File: src/rtl/ps2_pkg.sv
// ============================================================================
// Module      : ps2_pkg
// Description : Shared constants and types for the PS/2 key sequencing
//               controller: the break/extended prefix bytes and the
//               controller state encoding.
// Revision    : 1.0 - initial release
// ============================================================================
`default_nettype none

package ps2_pkg;

    localparam logic [7:0] PS2_BREAK = 8'hF0;
    localparam logic [7:0] PS2_EXT   = 8'hE0;

    typedef enum logic [1:0] {
        S_IDLE   = 2'd0,
        S_POP    = 2'd1,
        S_SETTLE = 2'd2
    } ps2_ctrl_state_t;

endpackage : ps2_pkg

`default_nettype wire

File: src/rtl/ps2_code_decode.sv
// ============================================================================
// Module      : ps2_code_decode
// Description : Combinational classifier for one scan-code byte given the
//               pending prefix flags and the currently held key.
// Ports       : i_byte        - byte being decoded
//               i_brk_pend    - break prefix seen before this byte
//               i_ext_pend    - extended prefix seen before this byte
//               i_key_code    - {ext, scan code} of the held / last key
//               i_key_down    - a key is currently held
//               o_is_prefix   - byte is F0 or E0
//               o_is_release_match - byte releases the held key
//               o_is_new_press     - byte is a make code of a new key
// Revision    : 1.0 - initial release
// ============================================================================
`default_nettype none

module ps2_code_decode
    import ps2_pkg::*;
(
    input  logic [7:0] i_byte,
    input  logic       i_brk_pend,
    input  logic       i_ext_pend,
    input  logic [8:0] i_key_code,
    input  logic       i_key_down,
    output logic       o_is_prefix,
    output logic       o_is_release_match,
    output logic       o_is_new_press
);

    logic [8:0] w_code;
    logic       w_same_key;

    assign w_code     = {i_ext_pend, i_byte};
    assign w_same_key = (w_code == i_key_code);

    // E0 counts as a prefix even when extended tracking is off, so that it
    // is always consumed without being mistaken for a make code.
    assign o_is_prefix        = (i_byte == PS2_BREAK) || (i_byte == PS2_EXT);
    assign o_is_release_match = !o_is_prefix && i_brk_pend && i_key_down && w_same_key;
    assign o_is_new_press     = !o_is_prefix && !i_brk_pend && (!i_key_down || !w_same_key);

endmodule : ps2_code_decode

`default_nettype wire

File: src/rtl/ps2_key_ctrl.sv
// ============================================================================
// Module      : ps2_key_ctrl
// Description : Pops scan-code bytes from the PS/2 receiver FIFO, decodes
//               break/extended prefixes, tracks the held key, suppresses
//               typematic repeats and counts distinct presses.
// Config      : PS2_EXT_EN - when defined, E0 prefixes are tracked and
//               o_key_code[8] carries the extended bit; otherwise E0 bytes
//               are discarded and extended keys alias onto base codes.
// Ports       : clk, rst (async, active-high)
//               i_kb_data / i_kb_ready / i_kb_overflow - receiver FIFO side
//               o_kb_nextdata_n - active-low pop strobe
//               o_key_code, o_key_down, o_key_count - key state
//               o_press_pulse, o_release_pulse - one-cycle event pulses
//               o_ovf_err - sticky overflow flag
// Revision    : 1.0 - initial release
// ============================================================================
`default_nettype none

module ps2_key_ctrl
    import ps2_pkg::*;
#(
    parameter int CNT_W = 8
) (
    input  logic             clk,
    input  logic             rst,
    input  logic [7:0]       i_kb_data,
    input  logic             i_kb_ready,
    input  logic             i_kb_overflow,
    output logic             o_kb_nextdata_n,
    output logic [8:0]       o_key_code,
    output logic             o_key_down,
    output logic [CNT_W-1:0] o_key_count,
    output logic             o_press_pulse,
    output logic             o_release_pulse,
    output logic             o_ovf_err
);

    ps2_ctrl_state_t r_state;
    ps2_ctrl_state_t w_next;

    logic [7:0]       r_byte;
    logic             r_brk_pend;
    logic             w_ext_pend;
    logic [8:0]       r_key_code;
    logic             r_key_down;
    logic [CNT_W-1:0] r_key_count;
    logic             r_press;
    logic             r_release;
    logic             r_ovf_err;
    logic             r_nextdata_n;

    logic w_pop;
    logic w_is_prefix;
    logic w_is_release_match;
    logic w_is_new_press;

    // ------------------------------------------------------------------
    // FSM
    // ------------------------------------------------------------------
    always_ff @(posedge clk or posedge rst) begin
        if (rst) begin
            r_state <= S_IDLE;
        end else begin
            r_state <= w_next;
        end
    end

    always_comb begin
        w_next = r_state;
        case (r_state)
            S_IDLE:   if (i_kb_ready) w_next = S_POP;
            S_POP:    w_next = S_SETTLE;
            S_SETTLE: w_next = S_IDLE;
            default:  w_next = S_IDLE;
        endcase
    end

    assign w_pop = (r_state == S_POP);

    ps2_code_decode u_decode (
        .i_byte             (r_byte),
        .i_brk_pend         (r_brk_pend),
        .i_ext_pend         (w_ext_pend),
        .i_key_code         (r_key_code),
        .i_key_down         (r_key_down),
        .o_is_prefix        (w_is_prefix),
        .o_is_release_match (w_is_release_match),
        .o_is_new_press     (w_is_new_press)
    );

    // ------------------------------------------------------------------
    // Datapath registers
    // ------------------------------------------------------------------
    always_ff @(posedge clk or posedge rst) begin
        if (rst) begin
            r_byte       <= 8'h00;
            r_brk_pend   <= 1'b0;
            r_key_code   <= 9'h000;
            r_key_down   <= 1'b0;
            r_key_count  <= '0;
            r_press      <= 1'b0;
            r_release    <= 1'b0;
            r_ovf_err    <= 1'b0;
            r_nextdata_n <= 1'b1;
        end else begin
            r_press      <= 1'b0;
            r_release    <= 1'b0;
            // Strobe is registered so it is low exactly while in S_POP.
            r_nextdata_n <= !(w_next == S_POP);

            if (i_kb_overflow) begin
                r_ovf_err <= 1'b1;
            end

            if (r_state == S_IDLE && i_kb_ready) begin
                r_byte <= i_kb_data;
            end

            if (w_pop) begin
                if (r_byte == PS2_BREAK) begin
                    r_brk_pend <= 1'b1;
                end else if (w_is_prefix) begin
                    // E0: extended flag handled below; nothing else changes.
                end else if (r_brk_pend) begin
                    r_brk_pend <= 1'b0;
                    if (w_is_release_match) begin
                        r_key_down <= 1'b0;
                        r_release  <= 1'b1;
                    end
                end else if (w_is_new_press) begin
                    r_key_code  <= {w_ext_pend, r_byte};
                    r_key_down  <= 1'b1;
                    r_press     <= 1'b1;
                    r_key_count <= r_key_count + {{(CNT_W-1){1'b0}}, 1'b1};
                end
            end
        end
    end

`ifdef PS2_EXT_EN
    logic r_ext_pend;

    // Set on E0, cleared by any non-prefix byte; survives an F0 so that
    // E0 F0 xx releases the extended key.
    always_ff @(posedge clk or posedge rst) begin
        if (rst) begin
            r_ext_pend <= 1'b0;
        end else if (w_pop) begin
            if (r_byte == PS2_EXT) begin
                r_ext_pend <= 1'b1;
            end else if (!w_is_prefix) begin
                r_ext_pend <= 1'b0;
            end
        end
    end

    assign w_ext_pend = r_ext_pend;
`else
    assign w_ext_pend = 1'b0;
`endif

    assign o_kb_nextdata_n = r_nextdata_n;
    assign o_key_code      = r_key_code;
    assign o_key_down      = r_key_down;
    assign o_key_count     = r_key_count;
    assign o_press_pulse   = r_press;
    assign o_release_pulse = r_release;
    assign o_ovf_err       = r_ovf_err;

endmodule : ps2_key_ctrl

`default_nettype wire

File: config.mk
export PLATFORM = asap7
export DESIGN_NAME = ps2_key_ctrl
export DESIGN_NICKNAME = d
export VERILOG_FILES = /design/src/rtl/ps2_pkg.sv /design/src/rtl/ps2_code_decode.sv /design/src/rtl/ps2_key_ctrl.sv
export SDC_FILE = /design/constraint.sdc
export NUM_CORES = 1
export LEC_CHECK = 0
export BUFFER_PORTS_ARGS = -buffer_cell BUFx2_ASAP7_75t_R
export CORE_ASPECT_RATIO = 0.6
export CORE_MARGIN = 2
export CORE_UTILIZATION = 32
export CORNER = TC
export DETAILED_ROUTE_END_ITERATION = 16
export PLACE_DENSITY = 0.55
export SYNTH_ARGS = -nofsm -noshare
export SYNTH_HDL_FRONTEND = slang
export SYNTH_SLANG_ARGS = --single-unit
File: constraint.sdc
# times in ps, capacitances in fF
create_clock -name clk -period 490 [get_ports clk]
set_input_delay 73.5 -clock clk [delete_from_list [all_inputs] [get_ports clk]]
set_output_delay 73.5 -clock clk [all_outputs]
set_load 0.5 [all_outputs]
-- Word-level counts from Yosys, hierarchy flattened
Cells that the tools add are included.
W data, S select, Z words.
- bits in registers: 32
- multiplexer cells: 17
- bitwise gates (word level): 3
- equal/unequal tests: 7
- add/subtract/negate cells: 1
- reduce and logical (&&, ||, !) cells: 18
- operators by type and width (operator ; count):
    $eq A8 B8 Y1 const B ; 2
    $mux W1 ; 15
    $reduce_and A5 Y1 ; 2
    $add A8 B1 Y8 const B ; 1
    $eq A8 B8 Y1 ; 1
    $logic_and A1 B1 Y1 ; 6
    $logic_not A1 Y1 ; 5
    $eq A2 B1 Y1 const B ; 2
    $pmux W2 S2 ; 1
    $not A1 Y1 ; 3
    $logic_not A2 Y1 ; 1
    $logic_or A1 B1 Y1 ; 2
    $mux W2 ; 1
    $ne A2 B1 Y1 const B ; 1
    $ne A2 B2 Y1 const B ; 1
    $reduce_and A2 Y1 ; 1
    $reduce_bool A2 Y1 ; 1

-- Depth between registers and ports, before layout
Gate-level depths: netlist of run 1.
- depth in word-level cells: 11
- depth in mapped cells: 6
- gate-level depth less buffers: 6

-- By module
A second synthesis of run 1 with hierarchy kept.
- cells, all modules: 160
- area total of the unflattened synthesis: 23.824 um^2
- by module, submodules not included (module ; times used ; cells an instance ; area an instance (um^2) ; seq. area each (um^2)):
    ps2_key_ctrl ; 1 ; 138 ; 21.112 ; 12.131
    ps2_code_decode ; 1 ; 22 ; 2.712 ; 0.000

-- Least setup slack after synthesis of run 1
No wires, ideal clock.
- path type: register to register
- start point: reg r_byte[1]
- end point: reg r_key_code[2] (netlist: o_key_code[2])
- clock period less this slack: 288.7 ps
- buffers on the path: 1
- arrival: 262.6 ps
- cell stages (with the launch flop): 7
- path slack: 201.3 ps
- setup time: 26.1 ps
- path through: DFFASRHQNx1 -> XOR2x2 -> OR4x1 -> OR4x2 -> BUFx3 -> AND3x1 -> AOI21x1
- longest elaborated chain between the ends: 6
- elaborated cells between the ends (all ways): 12
- those cells by class: 3 x eq/ne; 2 x bitwise; 7 x reduce/logical
- RTL lines (what ; RTL line ; source):
    start, declared ; ps2_key_ctrl.sv:41 ; logic [7:0] r_byte;
    start signal, assigned ; ps2_key_ctrl.sv:116 ; r_byte <= i_kb_data;
    $eq A8 B8 Y1, on equally long branches ; ps2_code_decode.sv:38, ps2_key_ctrl.sv:120 ;
    $logic_or A1 B1 Y1 ; ps2_code_decode.sv:38 ; assign o_is_prefix = (i_byte == PS2_BREAK) || (i_byte == PS2_EXT);
    $logic_not A1 Y1 ; ps2_code_decode.sv:40 ; assign o_is_new_press = !o_is_prefix && !i_brk_pend && (!i_key_down || !w_same_key);
    $logic_and A1 B1 Y1 (2 in a row) ; ps2_code_decode.sv:40 ;
    $reduce_and A5 Y1 (no line) (*) ; - ;
    end signal, assigned ; ps2_key_ctrl.sv:131 ; r_key_code <= {w_ext_pend, r_byte};
    end, declared ; ps2_key_ctrl.sv:44 ; logic [8:0] r_key_code;
Mark *: on every way between the ends. The rest lies on a longest branch, timed or not.
A chain may end at the register's enable or synchronous reset.

-- Final worst setup path of run 1
- start point: reg r_byte[6]
- end point: reg r_key_count[2] (netlist: o_key_count[2])
- longest elaborated chain between the ends: 6
- elaborated cells between the ends (all ways): 12
- those cells by class: 3 x eq/ne; 2 x bitwise; 7 x reduce/logical
- RTL lines (what ; RTL line ; source):
    $eq A8 B8 Y1, on equally long branches ; ps2_code_decode.sv:38, ps2_key_ctrl.sv:120 ;
    $logic_or A1 B1 Y1 ; ps2_code_decode.sv:38 ;
    $logic_not A1 Y1 ; ps2_code_decode.sv:40 ;
    $logic_and A1 B1 Y1 (2 in a row) ; ps2_code_decode.sv:40 ;
    $reduce_and A5 Y1 (no line) (*) ; - ;
    end signal, assigned ; ps2_key_ctrl.sv:134 ; r_key_count <= r_key_count + {{(CNT_W-1){1'b0}}, 1'b1};
    end, declared ; ps2_key_ctrl.sv:46 ; logic [CNT_W-1:0] r_key_count;
Marked as above.

==> results of run 1 <==
-- logic make-up after synthesis --
family,count (synthesis),synth area share
simple gates,46,0.191
buf+inv,33,0.0725
flops,32,0.534
compound gates,21,0.0988
xor+xnor,14,0.0995
other cells,2,0.00385
-- sequential cells by signal, indices dropped and copies added, names as in the netlist, 2 cells and up --
register / cells
o_key_code: 8
o_key_count: 8
r_byte: 8
r_state: 2
-- placed cells by master, fill, tap and decap left out --
cell         Yosys  layout
AND3x1          10      10
INVx5            1       1
OR4x2            1       1
XNOR2x2          5       5
NAND2x1          9       9
BUFx3            2       1
TIELOx1          1       1
OR5x1            1       1
XOR2x2           8       8
AND4x1           2       2
INVx1           28      28
BUFx8            0       1
OA21x2          11      11
OR4x1            1       1
OR2x2            4       4
AO21x2           1       1
AND2x2           4       4
NOR2x1           5       5
DFFASRHQNx1     32      32
NAND2x2          1       1
AOI21x1          8       8
OR3x1            4       4
NAND3x1          1       1
AO21x1           1       1
BUFx2            2      34
AND5x1           3       3
TIEHIx1          1      32
BUFx4            0       5
XNOR2x1          1       1
-- per-stage QoR --
stage	setup WS, ps	std cells	util	power, uW	hold WS, ps
CTS	161	262	0.423	282	39.5
floorplan	201	179	-	200	61.6
finish	160	262	0.423	279	39.9
detailed placement	163	254	0.410	229	66.6
global placement	170	254	0.410	229	67.8
global route	152	262	0.423	291	37.9
-- final cells by class --
| type | instances | area (um2) | share of cell area |
|---|---|---|---|
| Sequential cell | 32 | 12.1 | 0.428 |
| Tap cell | 46 | 1.34 | 0.0473 |
| Multi-Input combinational cell | 81 | 8.85 | 0.312 |
| Tie cell | 33 | 1.44 | 0.0509 |
| Clock buffer | 8 | 0.831 | 0.0293 |
| Timing Repair Buffer | 33 | 2.42 | 0.0854 |
| Inverter | 29 | 1.33 | 0.0468 |
-- final timing paths --
path                       cells after the start  slack, ps              end
setup / recovery                               5        160   o_key_count[2]
hold / removal                                 2         40        o_ovf_err
setup reg to reg                               5        160   o_key_count[2]
hold reg to reg                                1         66    o_key_code[1]
max in group asynchronous                      3        387  o_kb_nextdata_n
min in group asynchronous                      3         52   o_key_count[4]
-- power by group through the flow --
stage                     clock [uW]  sequential (uW)  combinational, uW
after CTS                       55.0              127                100
after global placement             0              129                101
after global routing            56.8              129                105
after floorplan                    0              124               75.9
final                           54.2              126               98.7
after detailed placement           0              129                100
-- worst max-delay path, delay by kind of cell, from the launching register on --
family,cells,cell delay (ps)
simple gates,4,203
flops,1,75
compound gates,1,34
-- synth_stat cells, drive strengths merged (2+ instances only) --
| master | instances | area, um2 |
|---|---|---|
| AND5 | 3 | 0.350 |
| AO21 | 2 | 0.190 |
| BUF | 4 | 0.321 |
| AND4 | 2 | 0.204 |
| OR2 | 4 | 0.350 |
| INV | 29 | 1.33 |
| OA21 | 11 | 1.12 |
| OR4 | 2 | 0.219 |
| OR3 | 4 | 0.350 |
| XNOR2 | 6 | 0.977 |
| DFFASRHQN | 32 | 12.1 |
| AND2 | 4 | 0.350 |
| AND3 | 10 | 0.875 |
| NOR2 | 5 | 0.437 |
| NAND2 | 10 | 0.933 |
| XOR2 | 8 | 1.28 |
| AOI21 | 8 | 0.933 |
-- routing by layer --
layer  vias up  track usage
M7           -            0
M3          74       0.0509
M4          17       0.0274
M6           0            0
M2         797       0.0920
M1         564            -
M5           0      0.00706
==> impl_summary.txt, run 1 <==
----------------------------------------------------
[Status]
  Result of the run ... complete, no violations

[Placed design]
  Detailed Place HPWL ... 362 um
  Placed inst area ... 27.5 um2
  Routability congestion estimate from global placement ... 0.542
  Count of input and output buffers ... 32

[Pwr]
  Proportion of power drawn by flip-flops and latches ... 0.452
  Switching power ... 91.9 uW
  Switching Share ... 0.329
  Int Pwr ... 187 uW
  Leakage power figure ... 0.0187 uW
  Max rail drop VDD ... 4190 uV
  P per Cell Area ... 9850 mW/mm2
  Part of the total power dissipated in combinational logic ... 0.354
  Clock group share of total power ... 0.194

[Critical path]
  Peak per-stage delay on the critical path ... 75 ps
  Req. time, crit path ... 527 ps
  Cell with the largest stage delay on the worst path ... DFFASRHQNx1
  Type of element launching the critical path ... register
  Worst setup path category ... reg2reg
  Reg2Reg Launch Point ... r_byte[6]
  Worst Path Max Fanout ... 11
  Endpoint kind of the worst setup timing path ... register
  Cell chain of the critical path ... OR2x2 -> OR5x1 -> AND3x1 -> NAND2x2 -> OA21x2
  Critical path data arrival time ... 367 ps
  Worst setup path startpoint ... r_byte[6]

[GRT]
  All-Layer GR Usage ... 0.0358
  Maximum number of pins on one net before global-route repair ... 33
  Global-route wire length before repair ... 714 um
  Via count of the first global-routing pass ... 1313
  Total grt overflow ... 0

[STA]
  Slew Limit Fails ... 0
  Final count of hold timing violations ... 0
  # setup viols final ... 0
  Sum of negative setup slack ... 0 ps
  Final cycle utilization of the critical path ... 0.673
  Worst max-slew margin expressed relative to the limit ... 0.575
  Slew at the pin closest to its max-slew limit ... 136 ps
  Time the worst path needs with I/O delays and setup ... 330 ps
  RSZ-0062 raised after global routing ... no
  Maximum clock frequency ... 3030 MHz
  Worst-case clock skew ... 3.48 ps

[Clocking]
  TritonCTS sink count ... 32
  CTS Buf Count ... 5
  Worst-case clock buffer depth ... 2
  Clock Root Buffer ... BUFx4
  Post-cts resize count ... 0
  Maximum level of the CTS H-tree ... 2
  Hold-fix buffers at CTS ... 0
  Clock input transition at the sequential cells of the worst setup and hold paths ... 21 ps
  Clock tree from TritonCTS ... built
  Post-CTS Setup Repair Bufs ... 0
  Clock latency on the worst-skew pair ... 54 ps

[Hold path]
  Min-delay src ... i_kb_overflow
  Min-delay worst type ... in2reg

[Logic synthesis]
  Gate Count Post-Synth ... 148
  Mapped cell area ... 22.7 um2
  Distinct cells, synth ... 27
  Seq cells post-synth ... 32
  Count of synthesis-stage warnings from yosys ... 1
  Main flop type after synthesis ... DFFASRHQNx1
  Post-synth ARST share ... 1.00
  Mean area per synthesized cell ... 0.153 um2
  Proportion of synthesized chip area in sequential cells ... 0.534

[Final layout]
  Post-layout net count ... 227
  Post-Layout Inst Area ... 28.3 um2
  Fillers ... 358
  Inserted Diodes ... 0
  Area delta synth->final ... 24.8%
  Share of final-layout standard cells stronger than drive strength 1 ... 0.356

[Die]
  Die area ... 157 um2
  Row Count ... 23
  Die width ... 14.9 um
  Floorplan die height ... 10.5 um
  Starting density of the core ... 0.339
  Area of the core ... 67.1 um2
  Top-level I/O count ... 34

[Drt]
  DRC viols ... 0
  Total M4 wirelength after detailed routing ... 56 um
  Total length of routed M3 wires ... 166 um
  Overall routed net length ... 447 um
  Avg WL per Cell ... 1.71 um
  Number of vias per cell after detailed routing ... 5.54
  WL M2 ... 216 um
  Post-DRT Antenna Nets ... 0
  Detailed-route via count ... 1452
  Drt first pass iters ... 2
  Top layer used by detailed routing ... M5
  Iteration-0 DRC Markers ... 32

[Job]
  Max Cap Viol ... 0

----------------------------------------------------
Note: power is estimated with default switching activity, not from simulation.
==> run 2, diff against run 1 <==
Settings changed: ABC_AREA from default to 1, PLACE_DENSITY 0.55 to 0.54.
Clock period 490 ps to 330 ps, I/O delays scaled along.
==> run 2 against run 1 <==
Effect of this change: cell area is 5.9% higher; first-iteration DRC count is 63% higher; clock skew hardly changed; register-to-register slack worse by 100 ps; critical path type unchanged; largest power group is now combinational cells.
==> impl_summary.txt, run 2 <==
----------------------------------------------------
[Placed design]
  Post-placement setup slack ... 59.0 ps (was 163 ps)
  Count of input and output buffers ... 32 (unchanged)
  Routability congestion estimate from global placement ... 0.511 (was 0.542)
  Detailed Place HPWL ... 349 um (was 362 um)

[Logic synthesis]
  Gate Count Post-Synth ... 159 (was 148)
  Seq cells post-synth ... 32 (unchanged)
  Post-synth ARST share ... 1.00 (unchanged)
  Mean area per synthesized cell ... 0.153 um2 (about the same)
  Mapped cell area ... 24.3 um2 (was 22.7 um2)
  Top post-synthesis cells by count ... DFFASRHQNx1 (32), INVx1 (25), NAND2x1 (19), OAI21x1 (18), NOR2x1 (15) (was DFFASRHQNx1 (32), INVx1 (28), OA21x2 (11), AND3x1 (10), NAND2x1 (9))
  Main flop type after synthesis ... DFFASRHQNx1 (unchanged)
  Proportion of synthesized chip area in sequential cells ... 0.498 (was 0.534)
  Cell accounting for the most synthesized area ... DFFASRHQNx1 (unchanged)
  Count of synthesis-stage warnings from yosys ... 1 (unchanged)
  Leading cell type by number of instances after synthesis ... DFFASRHQNx1 (unchanged)
  Post-synth top area share ... 0.498 (was 0.534)
  Ranking of synthesized cells by area ... DFFASRHQNx1 (50%), OAI21x1 (8.6%), XOR2x2 (7.9%) (was DFFASRHQNx1 (53%), XOR2x2 (5.6%), INVx1 (5.4%))
  Distinct cells, synth ... 22 (was 27)

[Final layout]
  Post-layout net count ... 236 (was 227)
  Finished Core Util ... 0.414 (was 0.423)
  Area delta synth->final ... 23.2% (was 24.8%)
  Share of final-layout standard cells stronger than drive strength 1 ... 0.298 (was 0.356)
  Most frequent cells in the layout ... BUFx2 (32), DFFASRHQNx1 (32), TIEHIx1 (32) (was BUFx2 (34), DFFASRHQNx1 (32), TIEHIx1 (32))
  Inserted Diodes ... 0 (unchanged)

[Clocking]
  Post-cts resize count ... 0 (unchanged)
  CTS Buf Count ... 5 (unchanged)
  Clock tree from TritonCTS ... built (unchanged)
  Maximum level of the CTS H-tree ... 2 (unchanged)
  Hold-fix buffers at CTS ... 0 (unchanged)
  Worst-case clock buffer depth ... 2 (unchanged)
  TritonCTS sink count ... 32 (unchanged)
  Clock input transition at the sequential cells of the worst setup and hold paths ... 21 ps (about the same)
  Post-CTS Setup Repair Bufs ... 0 (unchanged)
  Clock Root Buffer ... BUFx4 (unchanged)
  Clock latency on the worst-skew pair ... 54 ps (about the same)

[Drt]
  Avg WL per Cell ... 1.57 um (was 1.71 um)
  Drt first pass iters ... 2 (unchanged)
  Iteration-0 DRC Markers ... 52 (was 32)
  Overall routed net length ... 428 um (was 447 um)
  DRC viols ... 0 (unchanged)
  Post-DRT Antenna Nets ... 0 (unchanged)
  Number of vias per cell after detailed routing ... 5.27 (was 5.54)
  Detailed-route via count ... 1438 (was 1452)

[STA]
  Time the worst path needs with I/O delays and setup ... 271 ps (was 330 ps)
  Worst max-slew margin expressed relative to the limit ... 0.524 (was 0.575)
  Slew Limit Fails ... 0 (unchanged)
  Worst hold margin ... 13.9 ps (was 39.9 ps)
  # setup viols final ... 0 (unchanged)
  Maximum clock frequency ... 3690 MHz (was 3030 MHz)
  Sum of negative setup slack ... 0 ps (unchanged)
  Final cycle utilization of the critical path ... 0.820 (was 0.673)
  Final count of hold timing violations ... 0 (unchanged)
  Slew at the pin closest to its max-slew limit ... 152 ps (was 136 ps)
  RSZ-0062 raised after global routing ... no (unchanged)
  Worst-case clock skew ... 3.52 ps (was 3.48 ps)
  Worst path setup slack after routing ... 59.3 ps (was 160 ps)

[Status]
  Result of the run ... complete, no violations (unchanged)

[Die]
  Starting density of the core ... 0.336 (was 0.339)
  Row Count ... 24 (was 23)
  Top-level I/O count ... 34 (unchanged)
  Die width ... 15.3 um (was 14.9 um)
  Area of the core ... 72.4 um2 (was 67.1 um2)
  Die area ... 164 um2 (was 157 um2)
  Floorplan die height ... 10.8 um (was 10.5 um)

[Critical path]
  Type of element launching the critical path ... register (unchanged)
  Critical path data arrival time ... 309 ps (was 367 ps)
  Worst setup path category ... reg2reg (unchanged)
  Req. time, crit path ... 368 ps (was 527 ps)
  Endpoint kind of the worst setup timing path ... register (unchanged)
  Worst Path Max Fanout ... 20 (was 11)

[Hold path]
  Min-delay worst type ... in2reg (unchanged)

[Pwr]
  P per Cell Area ... 15200 mW/mm2 (was 9850 mW/mm2)
  Max rail drop VDD ... 5410 uV (was 4190 uV)
  Leakage power figure ... 0.0194 uW (was 0.0187 uW)

[GRT]
  Via count of the first global-routing pass ... 1295 (was 1313)
  Maximum number of pins on one net before global-route repair ... 21 (was 33)
  Global-route wire length before repair ... 669 um (was 714 um)
  All-Layer GR Usage ... 0.0334 (was 0.0358)
  Total grt overflow ... 0 (unchanged)

[Job]
  Max Cap Viol ... 0 (unchanged)

----------------------------------------------------
run 2: final timing paths:
path | end | from | cells past startpoint | slack (ps)
worst min-delay path | r_byte[5] | i_kb_data[5] | 2 | 14
max in group asynchronous | o_key_count[6] | rst | 3 | 223
worst max-delay path | o_key_count[0] | r_byte[2] | 7 | 59
worst min register to register | o_key_down | o_key_down | 1 | 57
worst max register to register | o_key_count[0] | r_byte[2] | 7 | 59
min in group asynchronous | o_key_code[4] | rst | 2 | 16
run 2: final cells by class:
type	count	area (um2)
clock buffers	8	1.09
multi-input cells	89	10.0
tie cells	33	1.44
repair buffers	35	2.65
fillers	401	42.4
inverters	28	1.27
flip-flops and latches	32	12.1
well taps	48	1.40
run 2: power breakdown:
group	switching, uW	internal, uW	leakage (uW)	total, uW
logic	89.1	93.1	0.0127	182
clock network	38.5	62.6	0.00145	101
registers	34.5	137	0.00529	171
run 2: cell families (layout without fill, tap and decap cells):
logic type      count (synthesis)  in the layout  synth area share
compound gates                 29             29             0.128
xor+xnor                       15             15            0.0988
buf+inv                        36             71            0.0868
flops                          32             32             0.498
other cells                     2             33           0.00359
simple gates                   45             45             0.184
run 2: routing by layer:
metal / vias to the layer above / routed length, um / track usage
M1: 571 / - / -
M2: 777 / 187 / 0.0781
M3: 67 / 170 / 0.0530
M4: 23 / 49 / 0.0230
M5: 0 / 21 / 0.0109
M6: 0 / 0 / 0
M7: - / 0 / 0
run 2: worst max-delay path, cell delays in order (launching register included):
cell	delay [ps]
DFFASRHQNx1	79
NAND2x1	25
NOR2x1	16
AOI21x1	21
AND2x2	27
OAI21x1	14
BUFx6f	31
XOR2x2	39
run 2: through the flow:
stage / area (um2) / cells / power, uW
global placement: 28.9 / 265 / 360
global route: 30.0 / 273 / 474
CTS: 30.0 / 273 / 460
finish: 30.0 / 273 / 455
detailed placement: 28.9 / 265 / 360
floorplan: 25.7 / 190 / 325
==> run 3, diff against run 2 <==
Settings changed: ABC_AREA 1 to 0, PLACE_DENSITY 0.54 to 0.56.
Clock period 330 ps to 240 ps, I/O delays scaled along.
==> run 3 against run 2 <==
Effect of this change: the run now ends with negative setup slack unresolved; largest cell class unchanged; worst setup slack worse by 96 ps; sequential power up 39%; clock-buffer cell count did not move; maximum frequency is 2.3% lower; clock power increased by 41%.
==> impl_summary.txt, run 3 (synthesized netlist as in run 1, its figures left out) <==
----------------------------------------------------
[Status]
  Result of the run ... finished, violations left (was complete, no violations)
  Violations in the final reports ... negative setup slack

[Critical path]
  Worst setup path category ... reg2reg (unchanged)
  Worst Path Max Fanout ... 7 (was 20)
  Endpoint kind of the worst setup timing path ... register (unchanged)
  Req. time, crit path ... 278 ps (was 368 ps)
  Reg2Reg Setup Slack ... -37 ps (was 59 ps)
  Critical path data arrival time ... 315 ps (was 309 ps)
  Type of element launching the critical path ... register (unchanged)

[Hold path]
  Min-delay worst type ... in2reg (unchanged)

[STA]
  Final cycle utilization of the critical path ... 1.15 (was 0.820)
  Worst max-slew margin expressed relative to the limit ... 0.715 (was 0.524)
  Worst path setup slack after routing ... -37.0 ps (was 59.3 ps)
  Slew at the pin closest to its max-slew limit ... 91.1 ps (was 152 ps)
  Time the worst path needs with I/O delays and setup ... 277 ps (was 271 ps)
  RSZ-0062 raised after global routing ... yes (was no)
  Worst hold margin ... 1.78 ps (was 13.9 ps)
  Worst-case clock skew ... 3.73 ps (was 3.52 ps)
  # setup viols final ... 20 (was 0)
  Slew Limit Fails ... 0 (unchanged)
  Final count of hold timing violations ... 0 (unchanged)
  Maximum clock frequency ... 3610 MHz (was 3690 MHz)

[GRT]
  M4 layer usage reported by global route ... 0.0225 (was 0.0230)
  GRT M3 Usage ... 0.0577 (was 0.0530)
  Maximum number of pins on one net before global-route repair ... 12 (was 21)
  Global-route track usage on M2 ... 0.107 (was 0.0781)
  Via count of the first global-routing pass ... 1471 (was 1295)
  All-Layer GR Usage ... 0.0396 (was 0.0334)
  Global-route layer with the greatest usage ... M2 (unchanged)
  Total grt overflow ... 0 (unchanged)
  Global-route wire length before repair ... 782 um (was 669 um)

[Placed design]
  Count of input and output buffers ... 32 (unchanged)
  Routability congestion estimate from global placement ... 0.524 (was 0.511)
  Placed inst area ... 30.1 um2 (was 28.9 um2)
  Detailed Place HPWL ... 403 um (was 349 um)

[Clocking]
  TritonCTS sink count ... 32 (unchanged)
  Worst-case clock buffer depth ... 2 (unchanged)
  Clock tree from TritonCTS ... built (unchanged)
  CTS Buf Count ... 5 (unchanged)
  Clock input transition at the sequential cells of the worst setup and hold paths ... 22 ps (was 21 ps)
  Maximum level of the CTS H-tree ... 2 (unchanged)
  Clock Root Buffer ... BUFx4 (unchanged)
  Clock latency on the worst-skew pair ... 55 ps (was 54 ps)

[Final layout]
  Area delta synth->final ... 41.3% (was 23.2%)
  Inserted Diodes ... 0 (unchanged)
  Post-Layout Inst Area ... 32.1 um2 (was 30.0 um2)
  Most frequent cells in the layout ... BUFx2 (34), DFFASRHQNx1 (32), TIEHIx1 (32) (was BUFx2 (32), DFFASRHQNx1 (32), TIEHIx1 (32))
  Post-layout net count ... 261 (was 236)
  Share of final-layout standard cells stronger than drive strength 1 ... 0.452 (was 0.298)
  Most common cell after layout, fill and taps aside ... BUFx2
  Finished Core Util ... 0.478 (was 0.414)

[Drt]
  Number of vias per cell after detailed routing ... 5.45 (was 5.27)
  Drt first pass iters ... 3 (was 2)
  Overall routed net length ... 505 um (was 428 um)
  Post-DRT Antenna Nets ... 0 (unchanged)
  DRC viols ... 0 (unchanged)
  Avg WL per Cell ... 1.71 um (was 1.57 um)
  Iteration-0 DRC Markers ... 27 (was 52)
  Detailed-route via count ... 1612 (was 1438)

[Die]
  Starting density of the core ... 0.339 (was 0.336)
  Top-level I/O count ... 34 (unchanged)
  Area of the core ... 67.1 um2 (was 72.4 um2)
  Floorplan die height ... 10.5 um (was 10.8 um)
  Die width ... 14.9 um (was 15.3 um)
  Row Count ... 23 (was 24)
  Die area ... 157 um2 (was 164 um2)

[Pwr]
  P per Cell Area ... 20900 mW/mm2 (was 15200 mW/mm2)
  Max rail drop VDD ... 9610 uV (was 5410 uV)
  Leakage power figure ... 0.0244 uW (was 0.0194 uW)

[Job]
  Max Cap Viol ... 0 (unchanged)

----------------------------------------------------
[run 3: cell count changes in the layout (fill, tap and decap cells not counted), sizes merged, moves of 4 or more]
cell	change
AND3	+9
AO21	-6
AOI21	+7
BUF	+31
NAND2	-11
NOR2	-10
NOR3	-4
OA21	+9
OAI21	-18
OR3	+4
XOR2	-4
[run 3: metrics by stage]
stage / TNS, ps / instances / power [uW] / worst slack [ps]
floorplan: -637 / 179 / 410 / -41.5
global placement: -608 / 282 / 522 / -45.4
detailed placement: -630 / 282 / 523 / -46.2
CTS: -618 / 295 / 678 / -38.5
global route: -719 / 296 / 698 / -42.8
finish: -605 / 296 / 672 / -37.0
[run 3: power by group]
| part | leakage [uW] | switching, uW | internal (uW) |
|---|---|---|---|
| combinational | 0.0172 | 120 | 171 |
| clock | 0.00145 | 55.9 | 86.2 |
| sequential | 0.00574 | 34.8 | 204 |
| total | 0.0244 | 211 | 461 |
[run 3: cell type report]
type	instances	area (um2)
multi-input cells	82	9.30
flip-flops and latches	32	12.1
inverters	29	1.33
clock buffers	8	1.09
well taps	46	1.34
fillers	369	35.0
tie cells	33	1.44
repair buffers	66	5.45
[run 3: worst max-delay path, stage by stage, from the launching register on]
cell	delay, ps
DFFASRHQNx1	67
XOR2x2	31
OR4x1	41
OR4x2	59
BUFx6f	28
AND3x1	19
AOI21x1	12
[run 3: what timing repair did]
action	4_1_cts	5_1_grt
setup buffers	3	0
gates cloned	1	0
gates resized for setup	6	1
hold buffers	1	1
hold endpoints to repair	6	1
setup endpoints to repair	20	20
pin swaps	15	6
[run 3: worst paths after layout]
path,start,endpoint,depth (start not counted)
worst max-delay path,r_byte[0],o_key_code[3],6
worst min register to register,o_ovf_err,o_ovf_err,2
worst max register to register,r_byte[0],o_key_code[3],6
min in group asynchronous,rst,o_key_code[1],3
worst min-delay path,i_kb_data[6],r_byte[6],2
max in group asynchronous,rst,o_key_count[5],4
[run 3: routing by layer]
layer | routed length, um | part of all wire
M7 | 0 | 0
M6 | 0 | 0
M5 | 10 | 0.020
M4 | 58 | 0.11
M3 | 190 | 0.38
M2 | 246 | 0.49
